--- src/rtl/axis_rr_packet_arbiter.sv ---
// N-to-1 AXI-Stream round-robin packet arbiter with a registered output stage.
// Optional macro AXIS_RR_PACKET_ARBITER_TID_EN adds m_axis_tid (granted channel index).
module axis_rr_packet_arbiter #(
    parameter int  DATA_WIDTH  = 32,
    parameter int  CHANNEL_NUM = 8,
    localparam int KEEP_WIDTH  = DATA_WIDTH / 8,
    localparam int SEL_WIDTH   = (CHANNEL_NUM > 1) ? $clog2(CHANNEL_NUM) : 1
) (
    input  logic                             axis_clk,
    input  logic                             axis_rst,
    input  logic [CHANNEL_NUM-1:0]           s_axis_tvalid,
    output logic [CHANNEL_NUM-1:0]           s_axis_tready,
    input  logic [CHANNEL_NUM*DATA_WIDTH-1:0] s_axis_tdata,
    input  logic [CHANNEL_NUM*KEEP_WIDTH-1:0] s_axis_tkeep,
    input  logic [CHANNEL_NUM-1:0]           s_axis_tlast,
    output logic                             m_axis_tvalid,
    input  logic                             m_axis_tready,
    output logic [DATA_WIDTH-1:0]            m_axis_tdata,
    output logic [KEEP_WIDTH-1:0]            m_axis_tkeep,
    output logic                             m_axis_tlast,
`ifdef AXIS_RR_PACKET_ARBITER_TID_EN
    output logic [SEL_WIDTH-1:0]             m_axis_tid,
`endif
    output logic [CHANNEL_NUM-1:0]           grant_o,
    output logic                             busy_o
);

    typedef enum logic {IDLE, LOCKED} state_t;

    state_t                 state, state_next;
    logic [SEL_WIDTH-1:0]   ptr, ptr_next, winner;
    logic [CHANNEL_NUM-1:0] grant, grant_next;
    logic                   found;
    logic                   slot_ready, accept;
    logic                   sel_valid, sel_last;
    logic [DATA_WIDTH-1:0]  sel_data;
    logic [KEEP_WIDTH-1:0]  sel_keep;

    // Two fixed-index passes: channels above the pointer first, then wrap to the rest.
    always_comb begin
        found  = 1'b0;
        winner = '0;
        for (int i = 0; i < CHANNEL_NUM; i++) begin
            if (!found && s_axis_tvalid[i] && (i > int'(ptr))) begin
                found  = 1'b1;
                winner = SEL_WIDTH'(i);
            end
        end
        for (int i = 0; i < CHANNEL_NUM; i++) begin
            if (!found && s_axis_tvalid[i] && (i <= int'(ptr))) begin
                found  = 1'b1;
                winner = SEL_WIDTH'(i);
            end
        end
    end

    always_comb begin
        sel_valid = 1'b0;
        sel_last  = 1'b0;
        sel_data  = '0;
        sel_keep  = '0;
        for (int i = 0; i < CHANNEL_NUM; i++) begin
            if (grant[i]) begin
                sel_valid = s_axis_tvalid[i];
                sel_last  = s_axis_tlast[i];
                sel_data  = s_axis_tdata[i*DATA_WIDTH +: DATA_WIDTH];
                sel_keep  = s_axis_tkeep[i*KEEP_WIDTH +: KEEP_WIDTH];
            end
        end
    end

    assign slot_ready    = !m_axis_tvalid || m_axis_tready;
    assign s_axis_tready = (state == LOCKED && slot_ready) ? grant : '0;
    assign accept        = (state == LOCKED) && slot_ready && sel_valid;
    assign grant_o       = grant;
    assign busy_o        = (state == LOCKED);

    always_comb begin
        state_next = state;
        grant_next = grant;
        ptr_next   = ptr;
        case (state)
            IDLE: begin
                if (found) begin
                    state_next = LOCKED;
                    ptr_next   = winner;
                    for (int i = 0; i < CHANNEL_NUM; i++) begin
                        grant_next[i] = (SEL_WIDTH'(i) == winner);
                    end
                end
            end
            LOCKED: begin
                if (accept && sel_last) begin
                    state_next = IDLE;
                    grant_next = '0;
                end
            end
            default: begin
                state_next = IDLE;
                grant_next = '0;
            end
        endcase
    end

    always_ff @(posedge axis_clk) begin
        if (axis_rst) begin
            state <= IDLE;
        end else begin
            state <= state_next;
        end
    end

    // Pointer resets to the top channel so channel 0 wins the first arbitration.
    always_ff @(posedge axis_clk) begin
        if (axis_rst) begin
            grant <= '0;
            ptr   <= SEL_WIDTH'(CHANNEL_NUM - 1);
        end else begin
            grant <= grant_next;
            ptr   <= ptr_next;
        end
    end

    always_ff @(posedge axis_clk) begin
        if (axis_rst) begin
            m_axis_tvalid <= 1'b0;
            m_axis_tdata  <= '0;
            m_axis_tkeep  <= '0;
            m_axis_tlast  <= 1'b0;
        end else if (accept) begin
            m_axis_tvalid <= 1'b1;
            m_axis_tdata  <= sel_data;
            m_axis_tkeep  <= sel_keep;
            m_axis_tlast  <= sel_last;
        end else if (m_axis_tready) begin
            m_axis_tvalid <= 1'b0;
        end
    end

`ifdef AXIS_RR_PACKET_ARBITER_TID_EN
    // While locked the pointer holds the granted channel index.
    always_ff @(posedge axis_clk) begin
        if (axis_rst) begin
            m_axis_tid <= '0;
        end else if (accept) begin
            m_axis_tid <= ptr;
        end
    end
`else
    // No channel-index sideband in this build.
`endif

endmodule

--- config.mk ---
export PLATFORM = asap7
export DESIGN_NAME = axis_rr_packet_arbiter
export DESIGN_NICKNAME = d
export VERILOG_FILES = /design/src/rtl/axis_rr_packet_arbiter.sv
export SDC_FILE = /design/constraint.sdc
export NUM_CORES = 1
export LEC_CHECK = 0
export ABC_AREA = 1
export BUFFER_PORTS_ARGS = -buffer_cell BUFx2_ASAP7_75t_R
export CORE_MARGIN = 1.5
export CORE_UTILIZATION = 43
export CORNER = BC
export CTS_BUF_LIST = BUFx4_ASAP7_75t_R BUFx8_ASAP7_75t_R BUFx16f_ASAP7_75t_R
export CTS_CLUSTER_DIAMETER = 8
export CTS_CLUSTER_SIZE = 8
export DETAILED_ROUTE_END_ITERATION = 7
export GPL_TIMING_DRIVEN = 0
export PLACE_DENSITY = 0.8
export SETUP_SLACK_MARGIN = 40.0
export SLEW_MARGIN = 30
export SYNTH_ARGS = -nofsm -noshare
export SYNTH_HDL_FRONTEND = slang
export SYNTH_SLANG_ARGS = --single-unit
--- constraint.sdc ---
# times in ps, capacitances in fF
create_clock -name axis_clk -period 230 [get_ports axis_clk]
set_input_delay 23 -clock axis_clk [delete_from_list [all_inputs] [get_ports axis_clk]]
set_output_delay 23 -clock axis_clk [all_outputs]
set_load 2 [all_outputs]
--- asap7_excerpts/config.mk ---
# Excerpt of asap7/config.mk
# The design's config.mk overrides what is set with ?=.
export DONT_USE_CELLS          = *x1p*_ASAP7* *xp*_ASAP7*
export DONT_USE_CELLS          += SDF* ICG*
export IO_PLACER_H             ?= M4
export IO_PLACER_V             ?= M5
export PLACE_DENSITY ?= 0.60
export MIN_ROUTING_LAYER       ?= M2
export MIN_CLK_ROUTING_LAYER   ?= M4
export MAX_ROUTING_LAYER       ?= M7
--- asap7_excerpts/tech.lef ---
# Excerpt of asap7/lef/asap7_tech_1x_201209.lef
LAYER M1
  TYPE ROUTING ;
  DIRECTION VERTICAL ;
  PITCH 0.036 ;
  WIDTH 0.018 ;
END M1
LAYER M2
  TYPE ROUTING ;
  DIRECTION HORIZONTAL ;
  WIDTH 0.018 ;
  PITCH 0.045 0.036 ;
END M2
LAYER M3
  TYPE ROUTING ;
  DIRECTION VERTICAL ;
  PITCH 0.036 ;
  WIDTH 0.018 ;
END M3
LAYER M4
  TYPE ROUTING ;
  DIRECTION HORIZONTAL ;
  PITCH 0.048 ;
  WIDTH 0.024 ;
END M4
LAYER M5
  TYPE ROUTING ;
  DIRECTION VERTICAL ;
  PITCH 0.048 ;
  WIDTH 0.024 ;
END M5
LAYER M6
  TYPE ROUTING ;
  DIRECTION HORIZONTAL ;
  PITCH 0.064 ;
  WIDTH 0.032 ;
END M6
LAYER M7
  TYPE ROUTING ;
  DIRECTION VERTICAL ;
  PITCH 0.064 ;
  WIDTH 0.032 ;
  TYPE ROUTING ;
  DIRECTION VERTICAL ;
END M7
# Excerpt of asap7/lef/asap7sc7p5t_28_R_1x_220121a.lef
SITE asap7sc7p5t
  CLASS CORE ;
  SIZE 0.054 BY 0.270 ;
END asap7sc7p5t
--- asap7_excerpts/setRC.tcl ---
# Excerpt of asap7/setRC.tcl
# Resistance in kohm and capacitance in fF, per um of wire. Final timing uses extracted values instead.
set_layer_rc -layer M2 -resistance 4.62311E-02 -capacitance 1.84542E-01
set_layer_rc -layer M3 -resistance 3.63251E-02 -capacitance 1.53955E-01
set_layer_rc -layer M4 -resistance 2.03083E-02 -capacitance 1.89434E-01
set_layer_rc -layer M5 -resistance 1.93005E-02 -capacitance 1.71593E-01
set_layer_rc -layer M6 -resistance 1.18619E-02 -capacitance 1.76146E-01
set_layer_rc -layer M7 -resistance 1.25311E-02 -capacitance 1.47030E-01
set_wire_rc -signal -resistance 3.23151E-02 -capacitance 1.73323E-01
set_wire_rc -clock -resistance 5.13971E-02 -capacitance 1.44549E-01
--- asap7_excerpts/cells.lib ---
/* An excerpt, not the whole library; the values are those that the flow read. Cells: for some kinds
   of gate, the type with the most instances after synthesis (run 1). Some cells of the worst setup
   path after synthesis (run 1) are included. Delay tables are given for some arcs of that path, cut
   to the rows and columns near its slews and loads. Further tables are examples, with their first
   few index points only. All files have the units and conditions of the first. Other cells,
   attributes and tables are omitted. */
/* asap7/lib/NLDM/asap7sc7p5t_AO_RVT_FF_nldm_211120.lib.gz */
library (asap7sc7p5t_AO_RVT_FF_nldm_211120) {
  delay_model : table_lookup;
  capacitive_load_unit (1,ff);
  leakage_power_unit : "1pW";
  time_unit : "1ps";
  voltage_unit : "1V";
  input_threshold_pct_fall : 50;
  input_threshold_pct_rise : 50;
  nom_temperature : 0;
  nom_voltage : 0.77;
  output_threshold_pct_fall : 50;
  output_threshold_pct_rise : 50;
  slew_lower_threshold_pct_fall : 10;
  slew_lower_threshold_pct_rise : 10;
  slew_upper_threshold_pct_fall : 90;
  slew_upper_threshold_pct_rise : 90;
  operating_conditions (PVT_0P77V_0C) {
    process : 1;
    temperature : 0;
    voltage : 0.77;
  }
  lu_table_template (delay_template_7x7_x1) {
    variable_1 : input_net_transition;
    variable_2 : total_output_net_capacitance;
  }
  cell (AO21x1_ASAP7_75t_R) {
    area : 0.08748;
    leakage_power () {
      value : 82.0151;
    }
    pin (Y) {
      direction : output;
      function : "(A1 * A2) + (B)";
    }
    pin (A1) {
      direction : input;
      capacitance : 0.620008;
      rise_capacitance : 0.620008;
      fall_capacitance : 0.611597;
    }
    pin (A2) {
      direction : input;
      capacitance : 0.634173;
      rise_capacitance : 0.634173;
      fall_capacitance : 0.634001;
    }
    pin (B) {
      direction : input;
      capacitance : 0.634463;
      rise_capacitance : 0.626818;
      fall_capacitance : 0.634463;
    }
  }
  cell (AOI21x1_ASAP7_75t_R) {
    area : 0.11664;
    pin (Y) {
      direction : output;
      function : "(!A1 * !B) + (!A2 * !B)";
      timing () {
        related_pin : "A2";
        timing_sense : negative_unate;
        timing_type : combinational;
        cell_fall (delay_template_7x7_x1) {
          index_1 ("5, 10, 20");
          index_2 ("1.44, 2.88, 5.76");
          values ( \
            "7.53782, 10.4532, 16.2292", \
            "8.51255, 11.4528, 17.2284", \
            "10.0469, 13.3079, 19.2672" \
          );
        }
      }
    }
    pin (A1) {
      direction : input;
      capacitance : 1.23979;
      rise_capacitance : 1.22328;
      fall_capacitance : 1.23979;
    }
    pin (A2) {
      direction : input;
      capacitance : 1.08977;
      rise_capacitance : 1.08884;
      fall_capacitance : 1.08977;
    }
    pin (B) {
      direction : input;
      capacitance : 1.24162;
      rise_capacitance : 1.24162;
      fall_capacitance : 1.23913;
    }
  }
}
/* asap7/lib/NLDM/asap7sc7p5t_INVBUF_RVT_FF_nldm_220122.lib.gz */
library (asap7sc7p5t_INVBUF_RVT_FF_nldm_211120) {
  lu_table_template (delay_template_7x7_x1) {
    variable_1 : input_net_transition;
    variable_2 : total_output_net_capacitance;
  }
  cell (BUFx12f_ASAP7_75t_R) {
    area : 0.26244;
    pin (Y) {
      direction : output;
      function : "A";
      timing () {
        related_pin : "A";
        timing_sense : positive_unate;
        timing_type : combinational;
        cell_rise (delay_template_7x7_x1) {
          index_1 ("20, 40");
          index_2 ("23.04, 46.08, 92.16");
          values ( \
            "20.8807, 26.7487, 38.0435", \
            "24.3763, 30.2871, 41.639" \
          );
        }
      }
    }
    pin (A) {
      direction : input;
      capacitance : 2.60175;
      rise_capacitance : 2.60175;
      fall_capacitance : 2.59691;
    }
  }
  cell (BUFx2_ASAP7_75t_R) {
    area : 0.0729;
    leakage_power () {
      value : 86.9786;
    }
    pin (Y) {
      direction : output;
      function : "A";
    }
    pin (A) {
      direction : input;
      capacitance : 0.577042;
      rise_capacitance : 0.577042;
      fall_capacitance : 0.576706;
    }
  }
  cell (INVx1_ASAP7_75t_R) {
    area : 0.04374;
    leakage_power () {
      value : 32.6162;
    }
    pin (Y) {
      direction : output;
      function : "!A";
    }
    pin (A) {
      direction : input;
      capacitance : 0.683716;
      rise_capacitance : 0.683678;
      fall_capacitance : 0.683716;
    }
  }
}
/* asap7/lib/NLDM/asap7sc7p5t_OA_RVT_FF_nldm_211120.lib.gz */
library (asap7sc7p5t_OA_RVT_FF_nldm_211120) {
  power_lut_template (power_template_7x7_x1) {
    variable_1 : input_transition_time;
    variable_2 : total_output_net_capacitance;
  }
  cell (OA21x2_ASAP7_75t_R) {
    area : 0.10206;
    leakage_power () {
      value : 118.393;
    }
    pin (Y) {
      direction : output;
      function : "(A1 * B) + (A2 * B)";
      internal_power () {
        related_pin : "B";
        when : "(!A1 * A2)";
        rise_power (power_template_7x7_x1) {
          index_1 ("5, 10, 20");
          index_2 ("1.44, 2.88");
          values ( \
            "0.2211, 0.231332", \
            "0.215092, 0.224645", \
            "0.210249, 0.217085" \
          );
        }
      }
    }
    pin (A1) {
      direction : input;
      capacitance : 0.618357;
      rise_capacitance : 0.61012;
      fall_capacitance : 0.618357;
    }
    pin (A2) {
      direction : input;
      capacitance : 0.64849;
      rise_capacitance : 0.64849;
      fall_capacitance : 0.648421;
    }
    pin (B) {
      direction : input;
      capacitance : 0.636321;
      rise_capacitance : 0.636321;
      fall_capacitance : 0.629252;
    }
  }
}
/* asap7/lib/NLDM/asap7sc7p5t_SIMPLE_RVT_FF_nldm_211120.lib.gz */
library (asap7sc7p5t_SIMPLE_RVT_FF_nldm_250407) {
  lu_table_template (delay_template_7x7) {
    variable_1 : input_net_transition;
    variable_2 : total_output_net_capacitance;
  }
  cell (AND2x2_ASAP7_75t_R) {
    area : 0.08748;
    cell_leakage_power : 91.3895;
    leakage_power () {
      value : 91.3895;
    }
    pin (Y) {
      direction : output;
      function : "(A * B)";
      timing () {
        related_pin : "B";
        timing_sense : positive_unate;
        timing_type : combinational;
        cell_fall (delay_template_7x7) {
          index_1 ("20, 40");
          index_2 ("1.44, 2.88");
          values ( \
            "18.7696, 20.9977", \
            "23.5796, 25.9486" \
          );
        }
      }
    }
    pin (A) {
      direction : input;
      capacitance : 0.565527;
      rise_capacitance : 0.565527;
      fall_capacitance : 0.554236;
    }
    pin (B) {
      direction : input;
      capacitance : 0.577011;
      rise_capacitance : 0.576139;
      fall_capacitance : 0.577011;
    }
  }
  cell (NAND2x2_ASAP7_75t_R) {
    area : 0.1458;
    pin (Y) {
      direction : output;
      function : "(!A) + (!B)";
      timing () {
        related_pin : "B";
        timing_sense : negative_unate;
        timing_type : combinational;
        cell_rise (delay_template_7x7) {
          index_1 ("5, 10, 20");
          index_2 ("1.44, 2.88");
          values ( \
            "6.34255, 8.44249", \
            "7.92297, 10.0419", \
            "10.1703, 12.9648" \
          );
        }
      }
    }
    pin (A) {
      direction : input;
      capacitance : 2.09909;
      rise_capacitance : 2.09909;
      fall_capacitance : 2.03619;
    }
    pin (B) {
      direction : input;
      capacitance : 2.22176;
      rise_capacitance : 2.21795;
      fall_capacitance : 2.22176;
    }
  }
  cell (NOR2x2_ASAP7_75t_R) {
    area : 0.1458;
    pin (Y) {
      direction : output;
      function : "(!A * !B)";
      timing () {
        related_pin : "A";
        timing_sense : negative_unate;
        timing_type : combinational;
        cell_rise (delay_template_7x7) {
          index_1 ("10, 20");
          index_2 ("1.44, 2.88, 5.76");
          values ( \
            "8.0315, 10.0268, 13.8147", \
            "9.58337, 11.9701, 16.1739" \
          );
        }
      }
    }
    pin (A) {
      direction : input;
      capacitance : 2.10831;
      rise_capacitance : 2.03878;
      fall_capacitance : 2.10831;
    }
    pin (B) {
      direction : input;
      capacitance : 2.22658;
      rise_capacitance : 2.22658;
      fall_capacitance : 2.22236;
    }
  }
}
/* asap7/lib/NLDM/asap7sc7p5t_SEQ_RVT_FF_nldm_220123.lib */
library (asap7sc7p5t_SEQ_RVT_FF_nldm_220123) {
  lu_table_template (delay_template_7x7) {
    variable_1 : input_net_transition;
    variable_2 : total_output_net_capacitance;
  }
  cell (DFFHQNx1_ASAP7_75t_R) {
    area : 0.2916;
    pin (QN) {
      direction : output;
      function : "IQN";
      timing () {
        related_pin : "CLK";
        timing_sense : non_unate;
        timing_type : rising_edge;
        cell_fall (delay_template_7x7) {
          index_1 ("5, 10, 20");
          index_2 ("2.88, 5.76, 11.52");
          values ( \
            "41.5655, 50.4255, 65.2031", \
            "43.095, 51.954, 66.7169", \
            "45.8049, 54.6668, 69.46" \
          );
        }
      }
    }
    pin (CLK) {
      direction : input;
      capacitance : 0.52201;
      rise_capacitance : 0.517449;
      fall_capacitance : 0.52201;
    }
    pin (D) {
      direction : input;
      capacitance : 0.62135;
      rise_capacitance : 0.62135;
      fall_capacitance : 0.619256;
    }
    ff (IQN,IQNN) {
      clocked_on : "CLK";
      next_state : "!D";
    }
  }
}
# [The excerpt's cells in the synthesized netlist (run 1)]
[synth_cells_by_type] cell="OA21x2" count=153 total_area_um2=15.615
[synth_cells_by_type] cell="AO21x1" count=151 total_area_um2=13.209
[synth_cells_by_type] cell="AND2x2" count=86 total_area_um2=7.523
[synth_cells_by_type] cell="INVx1" count=62 total_area_um2=2.712
[synth_cells_by_type] cell="BUFx2" count=61 total_area_um2=4.447
[synth_cells_by_type] cell="AOI21x1" count=60 total_area_um2=6.998
[synth_cells_by_type] cell="DFFHQNx1" count=50 total_area_um2=14.580
[synth_cells_by_type] cell="NOR2x2" count=4 total_area_um2=0.583
[synth_cells_by_type] cell="NAND2x2" count=2 total_area_um2=0.292
[synth_cells_by_type] cell="BUFx12f" count=1 total_area_um2=0.262
[synth_cells_by_type] cell="other types (16)" count=154 total_area_um2=18.283
[synth_cells_by_type] cell="total" count=784 total_area_um2=84.506

# [Slew, load and delay along the worst setup path after synthesis (run 1)]
# OpenSTA, ideal clock, no wires.
[synth_path_start] kind="flip-flop to flip-flop" launch_clock_arrival_ps=0.0
[synth_arcs] cell="DFFHQNx1" pins="CLK -> QN" edge_in_out="rise -> fall" input_slew_ps=0.0 fanout=5 load_cap_fF=5.69 arc_delay_ps=48.7 t_out_ps=48.7
[synth_arcs] cell="AND2x2" pins="B -> Y" edge_in_out="fall -> fall" input_slew_ps=37.9 fanout=1 load_cap_fF=1.08 arc_delay_ps=22.5 t_out_ps=71.2
[synth_arcs] cell="OAI21x1" pins="A2 -> Y" edge_in_out="fall -> rise" input_slew_ps=7.4 fanout=3 load_cap_fF=4.28 arc_delay_ps=17.3 t_out_ps=88.5
[synth_arcs] cell="NAND2x2" pins="B -> Y" edge_in_out="rise -> fall" input_slew_ps=35.6 fanout=3 load_cap_fF=4.44 arc_delay_ps=14.6 t_out_ps=103.1
[synth_arcs] cell="NOR2x2" pins="A -> Y" edge_in_out="fall -> rise" input_slew_ps=19.2 fanout=4 load_cap_fF=3.80 arc_delay_ps=13.2 t_out_ps=116.2
[synth_arcs] cell="AND3x1" pins="A -> Y" edge_in_out="rise -> rise" input_slew_ps=16.2 fanout=1 load_cap_fF=1.08 arc_delay_ps=20.2 t_out_ps=136.4
[synth_arcs] cell="NAND2x1" pins="B -> Y" edge_in_out="rise -> fall" input_slew_ps=11.7 fanout=2 load_cap_fF=2.18 arc_delay_ps=10.0 t_out_ps=146.4
[synth_arcs] cell="OAI21x1" pins="A2 -> Y" edge_in_out="fall -> rise" input_slew_ps=13.7 fanout=4 load_cap_fF=5.65 arc_delay_ps=22.4 t_out_ps=168.7
[synth_arcs] cell="BUFx12f" pins="A -> Y" edge_in_out="rise -> rise" input_slew_ps=38.3 fanout=10 load_cap_fF=23.25 arc_delay_ps=24.1 t_out_ps=192.9
[synth_arcs] cell="AOI21x1" pins="A2 -> Y" edge_in_out="rise -> fall" input_slew_ps=18.0 fanout=1 load_cap_fF=2.22 arc_delay_ps=11.5 t_out_ps=204.3
[synth_arcs] cell="NAND2x2" pins="B -> Y" edge_in_out="fall -> rise" input_slew_ps=17.2 fanout=1 load_cap_fF=0.62 arc_delay_ps=8.1 t_out_ps=212.4
[synth_capture] arrival_time_ps=212.4 required_ps=215.1 slack_ps=2.7

==> results.ini, run 1 <==
[run_status]
status=complete, but fails checks
violations=setup timing

[cts]
cts_tree=done
cts_buffers=5
cts_sinks=50
clk_pin_slew_worst_paths_ps=24
clk_latency_ps=46
root_buffer=BUFx4
cts_max_level=2
cts_max_path_buffers=2

[synthesis]
ys_warn_count=1
synth_area_leaders=OA21x2 (18%), DFFHQNx1 (17%), AO21x1 (16%)
synth_area_per_cell_um2=0.108
synth.distinct_cells=26
ys_seq_area_frac=0.173
netlist.top_cell.by_area=OA21x2
yosysTopAreaCellShare=0.185
syn_inst=784
synth_fp_nets=1091
synth_area_um2=84.5
ys_seq_elements=50

[timing]
slew_headroom=0.844
hold_ws_ps=1.49
timing.final.crit_share=1.02
final_hold_viol_count=0
fin_skew_ps=2.71
max_freq_mhz=4280
tns_ps=-9.72
min_period_ps=234
tightest_slew_ps=49.9
grt_setup_unrepaired=true
setup_violations=4
worst_slack_ps=-3.62
slew_violations=0

[place]
place_area_um2=114
portBuffers=360
dp_cells=1246
dpl_worst_slack_ps=-7.03
dp_hpwl_mm=2.85
gp_congestion=0.620

[drt]
drc=0
ant_nets=0
vias=9538
wl_per_cell_um=2.68
drtPass1Iterations=4
wl_mm=3.54
drtIter0Drc=231
vias_per_cell=7.20

[global_route]
grt.total_usage=0.139
grt_pass1_vias=8743
grt_pass1_wl_mm=4.96
grt_overflow=0
grt_max_degree=18

[power_and_ir_drop]
power_mw=2.26
switching_share=0.388
power.internal_mw=1.38
p_per_area_nw_per_um2=18000
vdd.ir_drop.worst_uv=5180
p_leak_nw=96.1
power_frac_clock=0.102
p_sw_mw=0.877
sequentialPowerShare=0.208
power_frac_comb=0.690

[setup_path]
slowest_stage=DFFHQNx2
path_cells=NOR2x2 -> AOI21x1 -> NOR2x2 -> INVx2 -> NOR2x2 -> BUFx6f -> NAND2x2 -> OAI21x1 -> AOI21x1 -> AND2x2 -> NAND2x1 -> AOI21x1
reg2reg_slack_ps=-4
start_kind=flip-flop
slowest_delay_ps=57
crit_fanout=5
cp-end-kind=flip-flop
required_ps=267
path_delay_family=simple AND/OR/NAND/NOR gates
worstSetupPathType=flip-flop to flip-flop
path_buf_inv=2
arrival_ps=271

[floorplan]
core_area_um2=193
start_util=0.439
dieWidth_um=17.0
dieArea_um2=290
ios=362
die_y_um=17.0
row_count=51

[cells_and_area]
final_nets=1528
syn_to_final_growth_pct=48.4
drive_gt1_frac=0.642
fin_area_um2=125
antennaDiodeCount=0
layout.cells.non_filler=1324
fillers=1102
fin_util=0.651

[min_path]
hold_path.class=input port to flip-flop

[flow_run]
maxCapViolCount=0

[cell type report]
class	instances	area (um^2)	area share
clock buffer	6	0.831	0.00663
inverter	69	3.31	0.0264
sequential	50	14.6	0.117
tap	102	2.97	0.0237
clock inverter	2	0.423	0.00337
multi-input combinational	596	62.3	0.497
buffer	69	7.26	0.0579
timing repair buffer	430	33.7	0.269
[worst paths after layout]
path / start / to / cells after the start
max: ptr[1] / grant_o[4] / 12
min: s_axis_tdata[239] / m_axis_tdata[15] / 4
max reg2reg: ptr[1] / grant_o[4] / 12
min reg2reg: m_axis_tdata[5] / m_axis_tdata[5] / 2
[logic make-up after synthesis]
group | Yosys count | share of synthesized area
buffers and inverters | 138 | 0.102
flip-flops | 50 | 0.173
AO/OA/AOI/OAI | 418 | 0.511
AND/OR/NAND/NOR | 178 | 0.214
[repair_timing]
| item | 4_1_cts | 5_1_grt |
|---|---|---|
| setup endpoints to repair | 60 | 58 |
| gates cloned | 6 | 0 |
| resized for setup | 81 | 35 |
| endpoints found under the hold margin | 16 | 9 |
| hold buffers | 16 | 10 |
| pin swaps | 8 | 12 |
| setup buffers | 28 | 10 |
[layer usage]
layer | vias up | routed length, um | GRT usage
M2 | 4765 | 1150 | 0.302
M5 | 0 | 470 | 0.100
M7 | - | 0 | 0
M3 | 859 | 1450 | 0.239
M1 | 3592 | - | -
M4 | 322 | 482 | 0.0490
M6 | 0 | 0 | 0
[cells in the final DEF, fill, tap and decap left out, drive strengths merged]
cell type	instances
AND2	86
AND3	4
AND4	1
AO21	151
AO221	36
AOI21	60
BUF	505
CKINVDC	1
DFFHQN	50
INV	70
NAND2	18
NAND3	13
NOR2	54
NOR3	2
OA21	153
OA211	1
OAI21	16
OAI22	1
[state kept, by name, summed over array words and instances, names as in the netlist]
name and count:
grant_o 8, m_axis_tdata 32, m_axis_tkeep 4, m_axis_tvalid 1, ptr 3, busy_o 1, m_axis_tlast 1
[synth_stat cells (all sizes together)]
| cell | count |
|---|---|
| NAND3 | 13 |
| AND3 | 4 |
| NOR2 | 54 |
| AO21 | 151 |
| AO221 | 36 |
| DFFHQN | 50 |
| NAND2 | 18 |
| OAI21 | 16 |
| OA21 | 153 |
| AOI21 | 60 |
| AND4 | 1 |
| OAI22 | 1 |
| BUF | 69 |
| AND2 | 86 |
| NOR3 | 2 |
| OA211 | 1 |
| INV | 69 |
[tightest hold or removal path: stages]
cell and delay [ps]:
BUFx2 11, AND2x2 13, NOR2x1 8, AOI21x1 7
[power groups by stage]
stage	Combinational, mW	Clock [mW]	Sequential [mW]
4_1_cts	1.51	0.231	0.470
6_report	1.56	0.232	0.470
3_3_place_gp	1.39	0	0.481
5_1_grt	1.61	0.241	0.474
3_5_place_dp	1.40	0	0.482
2_1_floorplan	1.09	0	0.478
Power figures use the tool's default switching activity.
==> inputs of run 2 (changes only) <==
==> constraint.sdc (replaced) <==
# times in ps, capacitances in fF
create_clock -name axis_clk -period 200 [get_ports axis_clk]
set_input_delay 20 -clock axis_clk [delete_from_list [all_inputs] [get_ports axis_clk]]
set_output_delay 20 -clock axis_clk [all_outputs]
set_load 2 [all_outputs]
==> results.ini, run 2 (same netlist as run 1, synthesis figures left out) <==
[setup_path]
worstSetupPathType=flip-flop to flip-flop  ; unchanged
start_kind=flip-flop  ; unchanged
arrival_ps=263  ; was 271 ps
slowest_stage=DFFHQNx2  ; unchanged
required_ps=234  ; was 267 ps
path_delay_family=simple AND/OR/NAND/NOR gates  ; unchanged
path_cells=INVx3 -> AOI21x1 -> NOR2x2 -> INVx2 -> NOR2x2 -> AND3x1 -> NAND2x1 -> OAI21x1 -> BUFx12 -> NAND3x2 -> AOI21x1  ; was NOR2x2 -> AOI21x1 -> NOR2x2 -> INVx2 -> NOR2x2 -> BUFx6f -> NAND2x2 -> OAI21x1 -> AOI21x1 -> AND2x2 -> NAND2x1 -> AOI21x1
cp-end-kind=flip-flop  ; unchanged
path_buf_inv=3  ; was 2
crit_fanout=5  ; unchanged
slowest_delay_ps=58  ; was 57 ps
reg2reg_slack_ps=-29  ; was -4 ps

[power_and_ir_drop]
power.internal_mw=1.63  ; was 1.38 mW
p_leak_nw=99.5  ; was 96.1 nW
power_frac_clock=0.100  ; was 0.102
vdd.ir_drop.worst_uv=5950  ; was 5180 uV
power_mw=2.64  ; was 2.26 mW
switching_share=0.384  ; was 0.388
power_frac_comb=0.695  ; was 0.690
p_per_area_nw_per_um2=20600  ; was 18,000 nW/um^2
p_sw_mw=1.01  ; was 0.877 mW
sequentialPowerShare=0.205  ; was 0.208

[global_route]
grt_overflow=0  ; unchanged
grt_pass1_wl_mm=5.13  ; was 4.96 mm
grt_pass1_vias=9162  ; was 8,743
grt_max_degree=18  ; unchanged
grt.total_usage=0.144  ; was 0.139

[cts]
clk_latency_ps=46  ; about the same
cts_max_level=2  ; unchanged
cts_tree=done  ; unchanged
root_buffer=BUFx4  ; unchanged
cts_max_path_buffers=2  ; unchanged
cts_buffers=5  ; unchanged
cts_sinks=50  ; unchanged
clk_pin_slew_worst_paths_ps=24  ; about the same

[timing]
grt_setup_unrepaired=true  ; unchanged
worst_slack_ps=-29.0  ; was -3.62 ps
slew_headroom=0.849  ; was 0.844
timing.final.crit_share=1.15  ; was 1.02
slew_violations=0  ; unchanged
tns_ps=-727  ; was -9.72 ps
final_hold_viol_count=0  ; unchanged
tightest_slew_ps=48.2  ; was 49.9 ps
min_period_ps=229  ; was 234 ps
fin_skew_ps=2.87  ; was 2.71 ps
max_freq_mhz=4370  ; was 4280 MHz
setup_violations=49  ; was 4

[drt]
wl_per_cell_um=2.70  ; was 2.68 um
drtIter0Drc=175  ; was 231
drtPass1Iterations=4  ; unchanged
vias=9729  ; was 9,538
wl_mm=3.63  ; was 3.54 mm
ant_nets=0  ; unchanged
drc=0  ; unchanged
vias_per_cell=7.23  ; was 7.20

[cells_and_area]
top_register=m_axis_tdata  ; unchanged
fillers=1075  ; was 1,102
antennaDiodeCount=0  ; unchanged
ff_latch_area_um2=14.6  ; unchanged
fin_area_um2=128  ; was 125 um^2
fin_util=0.666  ; was 0.651
largest_reg_flops=32  ; unchanged
final_common_cell=BUFx2  ; unchanged
drive_gt1_frac=0.649  ; was 0.642
syn_to_final_growth_pct=51.7  ; was 48.4%
final_nets=1550  ; was 1,528
final_cell_mix=BUFx2 (425), OA21x2 (153), AO21x1 (151)  ; was BUFx2 (423), OA21x2 (153), AO21x1 (151)
multi_input_comb_area_um2=62.2  ; was 62.3 um^2

[place]
dpl_worst_slack_ps=-35.6  ; was -7.03 ps
gp_congestion=0.622  ; was 0.620
portBuffers=360  ; unchanged
dp_hpwl_mm=2.88  ; was 2.85 mm
place_area_um2=114  ; about the same

[flow_run]
maxCapViolCount=0  ; unchanged

[run_status]
violations=setup timing  ; unchanged
status=complete, but fails checks  ; unchanged

[floorplan]
dieArea_um2=290  ; unchanged
die_y_um=17.0  ; unchanged
row_count=51  ; unchanged
start_util=0.439  ; unchanged
dieWidth_um=17.0  ; unchanged
core_area_um2=193  ; unchanged
ios=362  ; unchanged

[min_path]
hold_path.class=input port to flip-flop  ; unchanged

[run 2: changes by cell type in the layout (fill, tap and decap cells not counted), sizes merged]
cell  previous run  this run
BUF            505       527
[run 2: final cells by class]
class / instances / area share
flip-flops and latches: 50 / 0.114
repair buffers: 452 / 0.282
well taps: 102 / 0.0232
multi-input cells: 596 / 0.485
clock buffers: 6 / 0.00648
plain buffers: 69 / 0.0592
clock inverters: 2 / 0.00330
inverters: 69 / 0.0262
[run 2: path summary, 6_finish.rpt]
path | cells past startpoint | startpoint | end
setup / recovery | 11 | ptr[2] | grant_o[5]
hold / removal | 3 | axis_rst | m_axis_tdata[14]
setup reg to reg | 11 | ptr[2] | grant_o[5]
hold reg to reg | 2 | m_axis_tdata[20] | m_axis_tdata[20]
[run 2: what timing repair did]
action | in CTS | in global routing
hold endpoints to repair | 37 | 0
cloned | 10 | 0
endpoints found under the setup margin | 65 | 66
hold buffers | 38 | 0
gates resized for setup | 134 | 17
setup buffers | 31 | 13
pin swaps | 20 | 8
[run 2: through the flow]
step	std cells	hold slack [ps]
finish	1346	3.26
global route	1346	1.86
CTS	1333	0.590
detailed placement	1246	44.8
global placement	1246	44.9
floorplan	784	32.4
[run 2: tightest hold or removal path: stages]
cell	delay, ps
BUFx2	21
AO21x1	15
AOI21x1	5
[run 2: power groups by stage]
stage               Combinational, mW  Sequential, mW  Clock (mW)
floorplan                        1.26           0.549           0
global placement                 1.60           0.554           0
detailed placement               1.61           0.555           0
CTS                              1.79           0.540       0.265
global route                     1.90           0.545       0.276
finish                           1.84           0.541       0.263
[run 2: metal layers]
metal  vias to the layer above  routed length [um]  global-route usage
M1                        3635                   -                   -
M7                           -                   3             0.00119
M6                           4                   1            0.000436
M4                         313                 485              0.0478
M2                        4890                1170               0.308
M3                         883                1500               0.258
M5                           4                 472              0.0997
